## config.mk

```make
export PLATFORM = ihp-sg13g2
export DESIGN_NAME = push_button_conditioner
export DESIGN_NICKNAME = d
export VERILOG_FILES = /design/src/rtl/push_button_pkg.sv /design/src/rtl/btn_debounce_ch.sv /design/src/rtl/push_button_conditioner.sv
export SDC_FILE = /design/constraint.sdc
export NUM_CORES = 1
export LEC_CHECK = 0
export ABC_CLOCK_PERIOD_IN_PS = 1300
export BUFFER_PORTS_ARGS = -buffer_cell sg13g2_buf_2
export CELL_PAD_IN_SITES_DETAIL_PLACEMENT = 1
export CELL_PAD_IN_SITES_GLOBAL_PLACEMENT = 2
export CORE_ASPECT_RATIO = 0.7
export CORE_MARGIN = 20
export CORE_UTILIZATION = 36
export DETAILED_ROUTE_END_ITERATION = 6
export PLACE_DENSITY = 0.82
export SLEW_MARGIN = 20
export SYNTH_ARGS = -nofsm -noshare
export SYNTH_HDL_FRONTEND = slang
export SYNTH_HIERARCHICAL = 1
export SYNTH_SLANG_ARGS = --single-unit
```

## constraint.sdc

```tcl
create_clock -name clk_clk -period 1.3 [get_ports clk_clk]
set_clock_uncertainty 0.2 [all_clocks]
set_input_delay 0.065 -clock clk_clk [delete_from_list [all_inputs] [get_ports clk_clk]]
set_output_delay 0.065 -clock clk_clk [all_outputs]
set_load 0.01 [all_outputs]
```

## src/rtl/push_button_pkg.sv

```systemverilog
// Shared types and constants for the push-button conditioner.
package push_button_pkg;

   typedef enum logic [1:0] {REL, WAIT_PRS, PRS, WAIT_REL} btn_state_t;

   localparam logic [7:0] PRESS_CNT_MAX = 8'd255;

   function automatic int cnt_w_f(input int cycles);
      return $clog2(cycles + 1);
   endfunction

endpackage

```

## src/rtl/btn_debounce_ch.sv

```systemverilog
// One button channel: 2-flop synchroniser, debounce FSM, edge pulses, sticky flag.
// Optional 8-bit saturating press counter when BTN_PRESS_COUNT_EN is defined.
module btn_debounce_ch
   import push_button_pkg::*;
#(
   parameter int DEBOUNCE_CYCLES = 500000
) (
   input  logic       clk_i,
   input  logic       rst_ni,
   input  logic       key_raw_ni,
   input  logic       sticky_clr_i,
   output logic       level_no,
   output logic       press_o,
   output logic       release_o,
   output logic       sticky_o,
   output logic [7:0] count_o
);

   localparam int CNT_W = cnt_w_f(DEBOUNCE_CYCLES);
   localparam logic [CNT_W-1:0] CNT_LAST = CNT_W'(DEBOUNCE_CYCLES - 1);

   logic             sync1_q, sync2_q;
   btn_state_t       state_q, state_d;
   logic [CNT_W-1:0] cnt_q, cnt_d;
   logic             level_q, level_d;
   logic             press_q, press_d;
   logic             release_q, release_d;
   logic             sticky_q, sticky_d;
   logic             s_n;

   assign s_n = sync2_q;

   always_ff @(posedge clk_i or negedge rst_ni) begin
      if (!rst_ni) begin
         sync1_q   <= 1'b1;
         sync2_q   <= 1'b1;
         state_q   <= REL;
         cnt_q     <= '0;
         level_q   <= 1'b1;
         press_q   <= 1'b0;
         release_q <= 1'b0;
         sticky_q  <= 1'b0;
      end else begin
         sync1_q   <= key_raw_ni;
         sync2_q   <= sync1_q;
         state_q   <= state_d;
         cnt_q     <= cnt_d;
         level_q   <= level_d;
         press_q   <= press_d;
         release_q <= release_d;
         sticky_q  <= sticky_d;
      end
   end

   always_comb begin
      state_d = state_q;
      cnt_d   = cnt_q;
      case (state_q)
         REL: begin
            if (!s_n) begin
               state_d = WAIT_PRS;
               cnt_d   = CNT_W'(1);
            end else begin
               cnt_d   = '0;
            end
         end
         WAIT_PRS: begin
            if (s_n) begin
               state_d = REL;
               cnt_d   = '0;
            end else if (cnt_q == CNT_LAST) begin
               state_d = PRS;
               cnt_d   = '0;
            end else begin
               cnt_d   = cnt_q + CNT_W'(1);
            end
         end
         PRS: begin
            if (s_n) begin
               state_d = WAIT_REL;
               cnt_d   = CNT_W'(1);
            end else begin
               cnt_d   = '0;
            end
         end
         WAIT_REL: begin
            if (!s_n) begin
               state_d = PRS;
               cnt_d   = '0;
            end else if (cnt_q == CNT_LAST) begin
               state_d = REL;
               cnt_d   = '0;
            end else begin
               cnt_d   = cnt_q + CNT_W'(1);
            end
         end
         default: begin
            state_d = REL;
            cnt_d   = '0;
         end
      endcase

      level_d   = !((state_d == PRS) || (state_d == WAIT_REL));
      press_d   = level_q & ~level_d;
      release_d = ~level_q & level_d;
      // press_q keeps the flag set when a clear lands in the cycle the press pulse is visible.
      sticky_d  = press_d | press_q | (sticky_q & ~sticky_clr_i);
   end

   assign level_no  = level_q;
   assign press_o   = press_q;
   assign release_o = release_q;
   assign sticky_o  = sticky_q;

`ifdef BTN_PRESS_COUNT_EN
   logic [7:0] pcnt_q, pcnt_d;

   always_ff @(posedge clk_i or negedge rst_ni) begin
      if (!rst_ni) begin
         pcnt_q <= '0;
      end else begin
         pcnt_q <= pcnt_d;
      end
   end

   // A clear coinciding with a press (pending or just shown) leaves a count of one.
   always_comb begin
      pcnt_d = pcnt_q;
      if (sticky_clr_i) begin
         pcnt_d = (press_d | press_q) ? 8'd1 : 8'd0;
      end else if (press_d && (pcnt_q != PRESS_CNT_MAX)) begin
         pcnt_d = pcnt_q + 8'd1;
      end
   end

   assign count_o = pcnt_q;
`else
   assign count_o = '0;
`endif

endmodule

```

## src/rtl/push_button_conditioner.sv

```systemverilog
// Debounces NUM_BTN active-low board keys for the soc_system PIO and fabric logic.
// Define BTN_PRESS_COUNT_EN to build the per-button saturating press counters.
module push_button_conditioner
   import push_button_pkg::*;
#(
   parameter int NUM_BTN         = 4,
   parameter int DEBOUNCE_CYCLES = 500000
) (
   input  logic                 clk_clk,
   input  logic                 reset_reset_n,
   input  logic [NUM_BTN-1:0]   key_raw_n,
   output logic [NUM_BTN-1:0]   btn_level_n,
   output logic [NUM_BTN-1:0]   btn_press,
   output logic [NUM_BTN-1:0]   btn_release,
   output logic [NUM_BTN-1:0]   press_sticky,
   input  logic [NUM_BTN-1:0]   sticky_clr,
   output logic [8*NUM_BTN-1:0] press_count
);

   for (genvar i = 0; i < NUM_BTN; i++) begin : g_ch
      btn_debounce_ch #(
         .DEBOUNCE_CYCLES (DEBOUNCE_CYCLES)
      ) u_ch (
         .clk_i        (clk_clk),
         .rst_ni       (reset_reset_n),
         .key_raw_ni   (key_raw_n[i]),
         .sticky_clr_i (sticky_clr[i]),
         .level_no     (btn_level_n[i]),
         .press_o      (btn_press[i]),
         .release_o    (btn_release[i]),
         .sticky_o     (press_sticky[i]),
         .count_o      (press_count[8*i +: 8])
      );
   end

endmodule

```

# == Word level (Yosys, flattened, before mapping) ==
# Cells that the tools add are included.
# op_classes
reduce_logical,12
n_eq_ne,24
n_div,0
n_addsub,4
n_mux,52
magnitude_cmp,0
mul,0
n_shift,0
bitwise,28
# ops
cell,count
19-bit one-hot mux with 4 select lines,4
19-bit two-way mux,12
"19-bit by 1-bit adder with 19-bit output, second input constant",4
"19-bit == test, second input constant",4
2-bit two-way mux,24
"2-bit == test, second input constant",16
2-bit one-hot mux with 4 select lines,4
1-bit bitwise AND,12
"2-bit by 1-bit == test with 1-bit output, second input constant",4
2-bit logical NOT,4
1-bit two-way mux,8
1-bit NOT,8
1-bit bitwise OR,8
1-bit logical NOT,4
1-bit logical OR,4
# word_totals
mem_bits_ro,0
latch_bits,0
output_inout_bits,48
ram_bits,0
inputBits,10
mem_count,0
word_cells,152
regBits,108

# == Logic depth before layout (Yosys ltp) ==
# Gate-level depths: netlist (run 1).
# logic_depth
ltp_word,9
depth_mapped,6
ltp_nobuf,5

# == By module ==
# The synthesis (run 1) kept the hierarchy.
# by_module_without_submodules
module,seq_area_each_um2,area_per_inst_um2,instances,cells_each
btn_debounce_ch (g_ch[0].u_ch ...),1322.7,2255.3,3,124
btn_debounce_ch (g_ch[3].u_ch),1322.7,2280.7,1,126

# == Worst setup path after synthesis (run 1) ==
# OpenSTA, ideal clock, no wires.
# synth_path
path_kind,register to register
from,reg g_ch[3].u_ch.cnt_q[0]
to,reg g_ch[3].u_ch.sticky_q
path_buffers,0
setup_time_ns,0.119
stages_incl_launch_ff,6
arrival_time_ns,0.989
slack_ns,-0.008
t_required_ns,0.981
path_cell_list,dfrbpq_1 > and4_2 > and2_2 > nand4_1 > mux2_2 > a21o_1
# synth_via
elab_chain_cells,9
word_cells_on_any_way,12
cone_classes,eq/ne (3); mux (5); bitwise (3); reduce/logical (1)
# synth_rtl
element,line,rtl
"start, declared",btn_debounce_ch.sv:24,"logic [CNT_W-1:0] cnt_q, cnt_d;"
"start signal, assigned",btn_debounce_ch.sv:47,cnt_q <= cnt_d;
19-bit == test *,"btn_debounce_ch.sv:71, btn_debounce_ch.sv:90",
2-bit two-way mux (on tied branches),"btn_debounce_ch.sv:90, btn_debounce_ch.sv:71",
2-bit two-way mux (on tied branches),"btn_debounce_ch.sv:87, btn_debounce_ch.sv:68",
2-bit one-hot mux with 4 select lines *,btn_debounce_ch.sv:58,case (state_q)
via g_ch[3].u_ch.state_d[1],btn_debounce_ch.sv:23,"btn_state_t state_q, state_d;"
2-bit == test,btn_debounce_ch.sv:103,level_d = !((state_d == PRS) || (state_d == WAIT_REL));
1-bit logical OR *,btn_debounce_ch.sv:103,
1-bit bitwise AND *,btn_debounce_ch.sv:104,press_d = level_q & ~level_d;
1-bit bitwise OR * (2 in a row),btn_debounce_ch.sv:107,sticky_d = press_d | press_q | (sticky_q & ~sticky_clr_i);
via g_ch[3].u_ch.sticky_d,btn_debounce_ch.sv:28,"logic sticky_q, sticky_d;"
"end signal, assigned",btn_debounce_ch.sv:51,sticky_q <= sticky_d;
"end, declared",btn_debounce_ch.sv:28,
# Mark *: on every way through the listed nets, which the timed path passes. The rest lies on a longest branch.

# == Worst setup path in the final report (run 1) ==
# layout_path
from,reg g_ch[2].u_ch.cnt_q[5]
to,reg g_ch[2].u_ch.sticky_q
# layout_via
elab_chain_cells,9
word_cells_on_any_way,12
cone_classes,eq/ne (3); mux (5); bitwise (3); reduce/logical (1)
# layout_rtl
element,line
"start, declared",btn_debounce_ch.sv:24
"start signal, assigned",btn_debounce_ch.sv:47
19-bit == test *,"btn_debounce_ch.sv:71, btn_debounce_ch.sv:90"
2-bit two-way mux (on tied branches),"btn_debounce_ch.sv:90, btn_debounce_ch.sv:71"
2-bit two-way mux (on tied branches),"btn_debounce_ch.sv:87, btn_debounce_ch.sv:68"
2-bit one-hot mux with 4 select lines *,btn_debounce_ch.sv:58
via g_ch[2].u_ch.state_d[1],btn_debounce_ch.sv:23
2-bit == test,btn_debounce_ch.sv:103
1-bit logical OR *,btn_debounce_ch.sv:103
1-bit bitwise AND *,btn_debounce_ch.sv:104
1-bit bitwise OR * (2 in a row),btn_debounce_ch.sv:107
via g_ch[2].u_ch.sticky_d,btn_debounce_ch.sv:28
"end signal, assigned",btn_debounce_ch.sv:51
"end, declared",btn_debounce_ch.sv:28
# Marks and branches as above.

==> results_dict.tcl, run 1 <==
set metrics [dict create \
    floorplan.die.height_um 173 \
    min-delay-path-class "input port to flop" \
    critPathCaptureType "flop" \
    slew_headroom_pct 89.8 \
    clock.fmax_mhz 693 \
    floorplan.initialDensity_pct 37.2 \
    multiInputGateArea_sq_um 3620 \
    dr.pass1.iters 4 \
    timing.final.max_slew_violations 0 \
    report.final.setup_viol 18 \
    number_of_max_cap_violations 0 \
    seqCellArea_sq_um 5310 \
    average_cell_area_after_synthesis_sq_um 18.2 \
    timing.critical_path.arrival_ps 1430 \
    seq_area_frac_synth_pct 58.5 \
    synthesis.instances 498 \
    dp_hpwl_mm 12.4 \
    nNetsFinal 705 \
    grt_start_max_net_pins 17 \
    routed_wirelength_mm 17.3 \
    yosys-mux-area-fraction_pct 0.882 \
    clock_sinks 108 \
    nWellTaps 0 \
    synth.ff_latch_count 108 \
    detail_route.wl_per_cell_um 24.8 \
    ys_types 24 \
    globalplace.congestion 0.473 \
    compound_gate_portion_of_the_synthesized_area_pct 1.52 \
    combinational_family_with_the_most_area_after_synthesis "simple AND/OR/NAND/NOR gates" \
    yosys.area_share.simple_pct 21.0 \
    drv_fanout 1 \
    largest_buffer_count_on_any_clock_path 2 \
    post_synth_xor_area_fraction_pct 12.2 \
    total_number_of_placement_rows 34 \
    critical_path_peak_fanout 5 \
    flow.area_growth_from_synthesis_pct 32.2 \
    grt_antenna_before_repair 0 \
    layout-drive-gt1-share_pct 23.7 \
    routed_wl_metal4_um 114 \
    clock_tree_from_tritoncts "done" \
    leakagePower_nw 779 \
    place.port_buffers 25 \
    final_core_util_pct 49.2 \
    synth.yosys.warnings 7 \
    power_density_over_cell_area_nw_per_um2 629 \
    worst_setup_path_start_kind "flop" \
    detail_route.drc_violations 0 \
    first_global_vias 4188 \
    via_count 3778 \
    clk_pin_slew_ps 30 \
    period_share_pct 111 \
    core-area_sq_um 24300 \
    groute.usage.overall_pct 5.95 \
    drt_iter0_markers 151 \
    worst_slack_ps -143 \
    placement.setup.worst_slack_ps -115 \
    dr_wl_metal3_mm 6.84 \
    worst_ir_drop_vdd_uv 17300 \
    hold_violations 0 \
    fin_crit_ps 1440 \
    cts.htree.levels 4 \
    tightestPinTransition_ps 257 \
    violations "max-fanout violations, negative setup slack" \
    via_per_inst 5.42 \
    antenna-diode-count 0 \
    status "finished with violations" \
    global_route_wire_length_before_repair_mm 27.3 \
    timing_worst_setup_path_type "flop to flop" \
    io_pins 58 \
    cts_inserted_buffers 17 \
    insertion_delay_ps 300 \
    clock_root_buffer "buf_8" \
    grt.overflow.total 0 \
    drt.antenna.violating_nets 0 \
    wl_metal2_mm 10.3 \
    worst-endpoint-required_ps 1280 \
    synth_area_sq_um 9050 \
    dieWidth_um 229 \
    die_area_sq_um 39600 \
    rsz0062_at_grt "yes" \
    n_fill_cell 1596 \
    worst_hold_slack_ps 33.4 \
]
## state kept, by name, summed over array words and instances (netlist names)
name	count
g_ch.u_ch/cnt_q	76
g_ch.u_ch/state_q	8
g_ch.u_ch/sticky_o	4
g_ch.u_ch/sync1_q	4
g_ch.u_ch/release_o	4
g_ch.u_ch/s_n	4
g_ch.u_ch/press_o	4
g_ch.u_ch/level_no	4
## Yosys cell counts
cell | number | share of area [%]
mux2_2 | 4 | 0.88
nand2b_1 | 6 | 0.60
buf_1 | 40 | 3.2
nand2_1 | 28 | 2.2
and2_2 | 4 | 0.48
nor2_1 | 89 | 7.1
xor2_1 | 20 | 3.2
a21o_1 | 8 | 1.1
and2_1 | 13 | 1.3
tielo | 4 | 0.32
nor4_1 | 16 | 1.9
xnor2_1 | 56 | 9.0
dfrbpq_1 | 108 | 58
nand4_1 | 13 | 1.6
buf_4 | 3 | 0.48
and4_2 | 1 | 0.18
and4_1 | 8 | 1.3
inv_1 | 32 | 1.9
a21oi_1 | 4 | 0.40
nor4_2 | 1 | 0.24
nand3_1 | 15 | 1.5
or2_1 | 5 | 0.50
nor3_1 | 17 | 1.7
nor2b_1 | 3 | 0.30
## cells in the final DEF, fill, tap and decap left out, drive strengths merged, types with 15 or more instances in the layout
cell and n:
and2 17, buf 197, dfrbpq 108, inv 36, nand2 28, nand3 15
nor2 89, nor3 17, nor4 17, tielo 32, xnor2 56, xor2 20
## metrics by stage
stage / instances / area [sq um] / TNS [ps] / power (mW)
floorplan: 526 / 9250 / 0 / 4.65
global placement: 630 / 10100 / -177 / 4.72
detailed placement: 630 / 10100 / -1110 / 4.73
CTS: 679 / 11500 / -125 / 7.56
global route: 697 / 12000 / -3530 / 7.70
finish: 697 / 12000 / -698 / 7.52
## where the power goes
part / switching (mW) / internal, mW / total, mW
Sequential: 0.0112 / 4.52 / 4.53
Combinational: 0.122 / 0.0709 / 0.193
Clock: 0.945 / 1.85 / 2.80
Total: 1.08 / 6.44 / 7.52
## path summary, 6_finish.rpt
check                                        startpoint                      end  slack (ps)  cells past startpoint
max in group asynchronous                 reset_reset_n   g_ch[1].u_ch/cnt_q[16]         300                      4
worst min register to register  g_ch[1].u_ch/state_q[0]    g_ch[1].u_ch/cnt_q[0]         100                      1
worst min-delay path                       key_raw_n[2]     g_ch[2].u_ch/sync1_q          30                      3
worst max register to register    g_ch[2].u_ch/cnt_q[5]    g_ch[2].u_ch/sticky_o        -140                      6
min in group asynchronous                 reset_reset_n  g_ch[2].u_ch/state_q[0]         200                      2
worst max-delay path              g_ch[2].u_ch/cnt_q[5]    g_ch[2].u_ch/sticky_o        -140                      6
## critical path, stage by stage, from the launching register on
cell      delay (ps)
dfrbpq_2         190
buf_2             80
nor4_2           120
and4_1           200
nand4_1          200
mux2_2           230
a21o_1           120
## layer usage
metal | part of all wire (%) | track usage (%) | vias to the layer above
Metal5 | 0 | 0 | -
Metal4 | 0.66 | 0 | 0
Metal3 | 40 | 8.82 | 30
Metal2 | 60 | 15.8 | 1720
Metal1 | - | - | 2028
## timing repair
item,CTS,global route
setup buffers,15,23
hold endpoints to repair,18,0
hold buffers,13,0
setup endpoints to repair,48,65
pin swaps,22,56
gates resized for setup,41,62
## kinds of logic after synthesis
group                     Yosys count
muxes                               4
and+or+nand+nor                   219
xor gates and xnor gates           76
AOI/OAI and AO/OA                  12
buffers and inverters              75
other                               4
DFF                               108
## layout make-up
type	instances	share of cell area (%)
flip-flops and latches	108	44.4
inverters	32	1.46
clock buffers	17	6.27
clock inverters	4	0.182
tie cells	32	1.94
repair buffers	193	15.4
multi-input cells	311	30.3
Note: power is estimated with default switching activity, not from simulation.
==> inputs of run 2 (changes only) <==
--- a/config.mk
+++ b/config.mk
@@ -5,13 +5,14 @@
 export SDC_FILE = /design/constraint.sdc
 export NUM_CORES = 1
 export LEC_CHECK = 0
+export ABC_AREA = 1
 export ABC_CLOCK_PERIOD_IN_PS = 1300
 export BUFFER_PORTS_ARGS = -buffer_cell sg13g2_buf_2
 export CELL_PAD_IN_SITES_DETAIL_PLACEMENT = 1
 export CELL_PAD_IN_SITES_GLOBAL_PLACEMENT = 2
 export CORE_ASPECT_RATIO = 0.7
 export CORE_MARGIN = 20
-export CORE_UTILIZATION = 36
+export CORE_UTILIZATION = 35
 export DETAILED_ROUTE_END_ITERATION = 6
 export PLACE_DENSITY = 0.82
 export SLEW_MARGIN = 20
==> results_dict.tcl, run 2 <==
set metrics [dict create \
    status "finished with violations" \
    violations "max-fanout violations, negative setup slack" \
    power.share.switching_pct 14.6 \
    worst_slack_ps -487 \
    totalPowerFinal_mw 7.64 \
    io_pins 58 \
    power_density_over_cell_area_nw_per_um2 610 \
    routed_wirelength_mm 19.6 \
    timing.final.max_slew_violations 0 \
    worst-endpoint-required_ps 1280 \
    synth_area_sq_um 8770 \
    insertion_delay_ps 300 \
    cts.htree.levels 4 \
    tightestPinTransition_ps 234 \
    core-area_sq_um 24200 \
    flow.area_growth_from_synthesis_pct 42.8 \
    routed_wl_metal4_um 342 \
    p_seq_share_pct 59.3 \
    switching_power_mw 1.12 \
    antenna-diode-count 0 \
    synth_top_flop_cell "dfrbpq_1" \
    detail_route.drc_violations 0 \
    nNetsFinal 823 \
    largest_register_ff_count 76 \
    ys_types 24 \
    dr.pass1.iters 4 \
    globalplace.congestion 0.472 \
    cts_inserted_buffers 17 \
    groute.usage.overall_pct 6.33 \
    most_repeated_cell_in_the_gate_level_netlist_after_synthesis "dfrbpq_1" \
    register_name_with_the_most_flops "g_ch.u_ch/cnt_q" \
    total_number_of_placement_rows 34 \
    worst_ir_drop_vdd_uv 11800 \
    die_area_sq_um 39500 \
    clock_tree_from_tritoncts "done" \
    commonest_non_fill_non_tap_cells_in_the_layout "190 x buf_1, 101 x dfrbpq_1, 71 x buf_2" \
    hold_violations 0 \
    wl_metal2_mm 12.5 \
    netlist.area_leader.share_pct 60.3 \
    worst_hold_slack_ps 2.42 \
    place.port_buffers 25 \
    report.final.setup_viol 77 \
    clock.fmax_mhz 560 \
    clock_root_buffer "buf_8" \
    worst_setup_path_start_kind "flop" \
    drt.antenna.violating_nets 0 \
    dpl-instance-area_sq_um 10200 \
    first_global_vias 4595 \
    via_per_inst 5.24 \
    grt_antenna_before_repair 0 \
    drv_fanout 1 \
    layout.cell_area.non_filler_sq_um 12500 \
    synthesis.instances 527 \
    period_share_pct 137 \
    global_route_wire_length_before_repair_mm 29.1 \
    maxUsedRoutingLayer "Metal4" \
    rsz0062_at_grt "yes" \
    netlist_top_cells_count "108 x dfrbpq_1, 90 x nor2_1, 84 x inv_1" \
    synth.ff_latch_count 108 \
    average_cell_area_after_synthesis_sq_um 16.6 \
    seq_area_frac_synth_pct 60.3 \
    floorplan.die.height_um 172 \
    critical_path_peak_fanout 3 \
    dp_hpwl_mm 12.8 \
    min-delay-path-class "flop to flop" \
    fin_crit_ps 1790 \
    synth.yosys.warnings 7 \
    layout.cells.most_common "buf_1" \
    reg_top3 "g_ch.u_ch/cnt_q (76), g_ch.u_ch/state_q (8)" \
    clock_power_share_pct 38.0 \
    n_fill_cell 1618 \
    largest_buffer_count_on_any_clock_path 2 \
    internal-power_mw 6.52 \
    power_frac_comb_pct 2.7 \
    grt.overflow.total 0 \
    grt_start_max_net_pins 17 \
    detail_route.wl_per_cell_um 23.8 \
    number_of_max_cap_violations 0 \
    drt_iter0_markers 196 \
    timing.critical_path.arrival_ps 1760 \
    dr_wl_metal3_mm 6.82 \
    dieWidth_um 229 \
    floorplan.initialDensity_pct 36.2 \
    leakagePower_nw 730 \
    clk_pin_slew_ps 30 \
    layout-drive-gt1-share_pct 31.2 \
    slew_headroom_pct 90.7 \
    critPathCaptureType "flop" \
    nWellTaps 0 \
    clock_sinks 108 \
    synth_area_leaders "dfrbpq_1 60%, nor2_1 7.4%, nor3_1 6.9%" \
    timing_worst_setup_path_type "flop to flop" \
    via_count 4316 \
    netlist.top_cell.by_area "dfrbpq_1" \
]
[run 2: cells by family after synthesis]
logic type                Yosys count  share of synthesized area (%)
buffers and inverters             120                           8.19
AOI/OAI and AO/OA                  10                           1.03
DFF                               108                           60.3
other                               4                          0.331
and+or+nand+nor                   277                           28.7
muxes                               4                          0.827
xor gates and xnor gates            4                          0.662
[run 2: worst max-delay path, cell delays in order (launching register included)]
cell and delay, ps:
dfrbpq_1 180, nand3_1 130, nor3_2 130, nand4_1 200, nor3_2 150, nand4_1 150, buf_1 110, nor3_2 130
nand3_1 150, nand2b_2 50, nor2b_2 100
[run 2: cell type report]
cell class	instances	area, sq um	area share, %
sequential	108	5300	42.3
multi-input combinational	295	3200	25.6
timing repair buffer	275	2410	19.3
clock buffer	26	815	6.50
inverter	84	537	4.29
tie	32	232	1.85
clock inverter	4	21.8	0.174
[run 2: repair_timing]
item | 4_1_cts | 5_1_grt
hold buffers | 12 | 0
resized for setup | 73 | 116
setup buffers | 64 | 56
pin swaps | 27 | 38
endpoints found under the setup margin | 64 | 77
endpoints found under the hold margin | 22 | 0
[run 2: per-stage QoR]
| stage | util [%] | setup WS, ps | std cells | setup TNS, ps |
|---|---|---|---|---|
| 2_1_floorplan | - | -370 | 555 | -6670 |
| 3_5_place_dp | 42.0 | -394 | 706 | -11500 |
| 4_1_cts | 49.0 | -364 | 803 | -11670 |
| 6_report | 51.7 | -487 | 824 | -16670 |
| 5_1_grt | 51.7 | -618 | 824 | -24460 |
| 3_3_place_gp | 42.0 | -305 | 706 | -8320 |
[run 2: routing by layer]
| metal | GRT usage (%) | vias up |
|---|---|---|
| Metal5 | 0 | - |
| Metal4 | 0 | 0 |
| Metal3 | 8.74 | 51 |
| Metal2 | 17.7 | 1971 |
| Metal1 | - | 2294 |
[run 2: worst paths after layout]
path                            slack, ps                      to  cells after the start                   from
worst min-delay path                    2        g_ch[1].u_ch/s_n                      0   g_ch[1].u_ch/sync1_q
worst max register to register       -490  g_ch[0].u_ch/cnt_q[18]                     10  g_ch[0].u_ch/cnt_q[2]
worst max-delay path                 -490  g_ch[0].u_ch/cnt_q[18]                     10  g_ch[0].u_ch/cnt_q[2]
max in group asynchronous             310   g_ch[2].u_ch/cnt_q[5]                      4          reset_reset_n
min in group asynchronous             210  g_ch[3].u_ch/cnt_q[11]                      2          reset_reset_n
worst min register to register          2        g_ch[1].u_ch/s_n                      0   g_ch[1].u_ch/sync1_q
[run 2: power by group through the flow]
| stage | sequential (mW) | clock, mW | combinational (mW) |
|---|---|---|---|
| 2_1_floorplan | 4.57 | 0 | 0.0770 |
| 3_3_place_gp | 4.57 | 0 | 0.157 |
| 3_5_place_dp | 4.57 | 0 | 0.163 |
| 4_1_cts | 4.53 | 2.96 | 0.189 |
| 5_1_grt | 4.53 | 3.07 | 0.233 |
| 6_report | 4.53 | 2.90 | 0.209 |
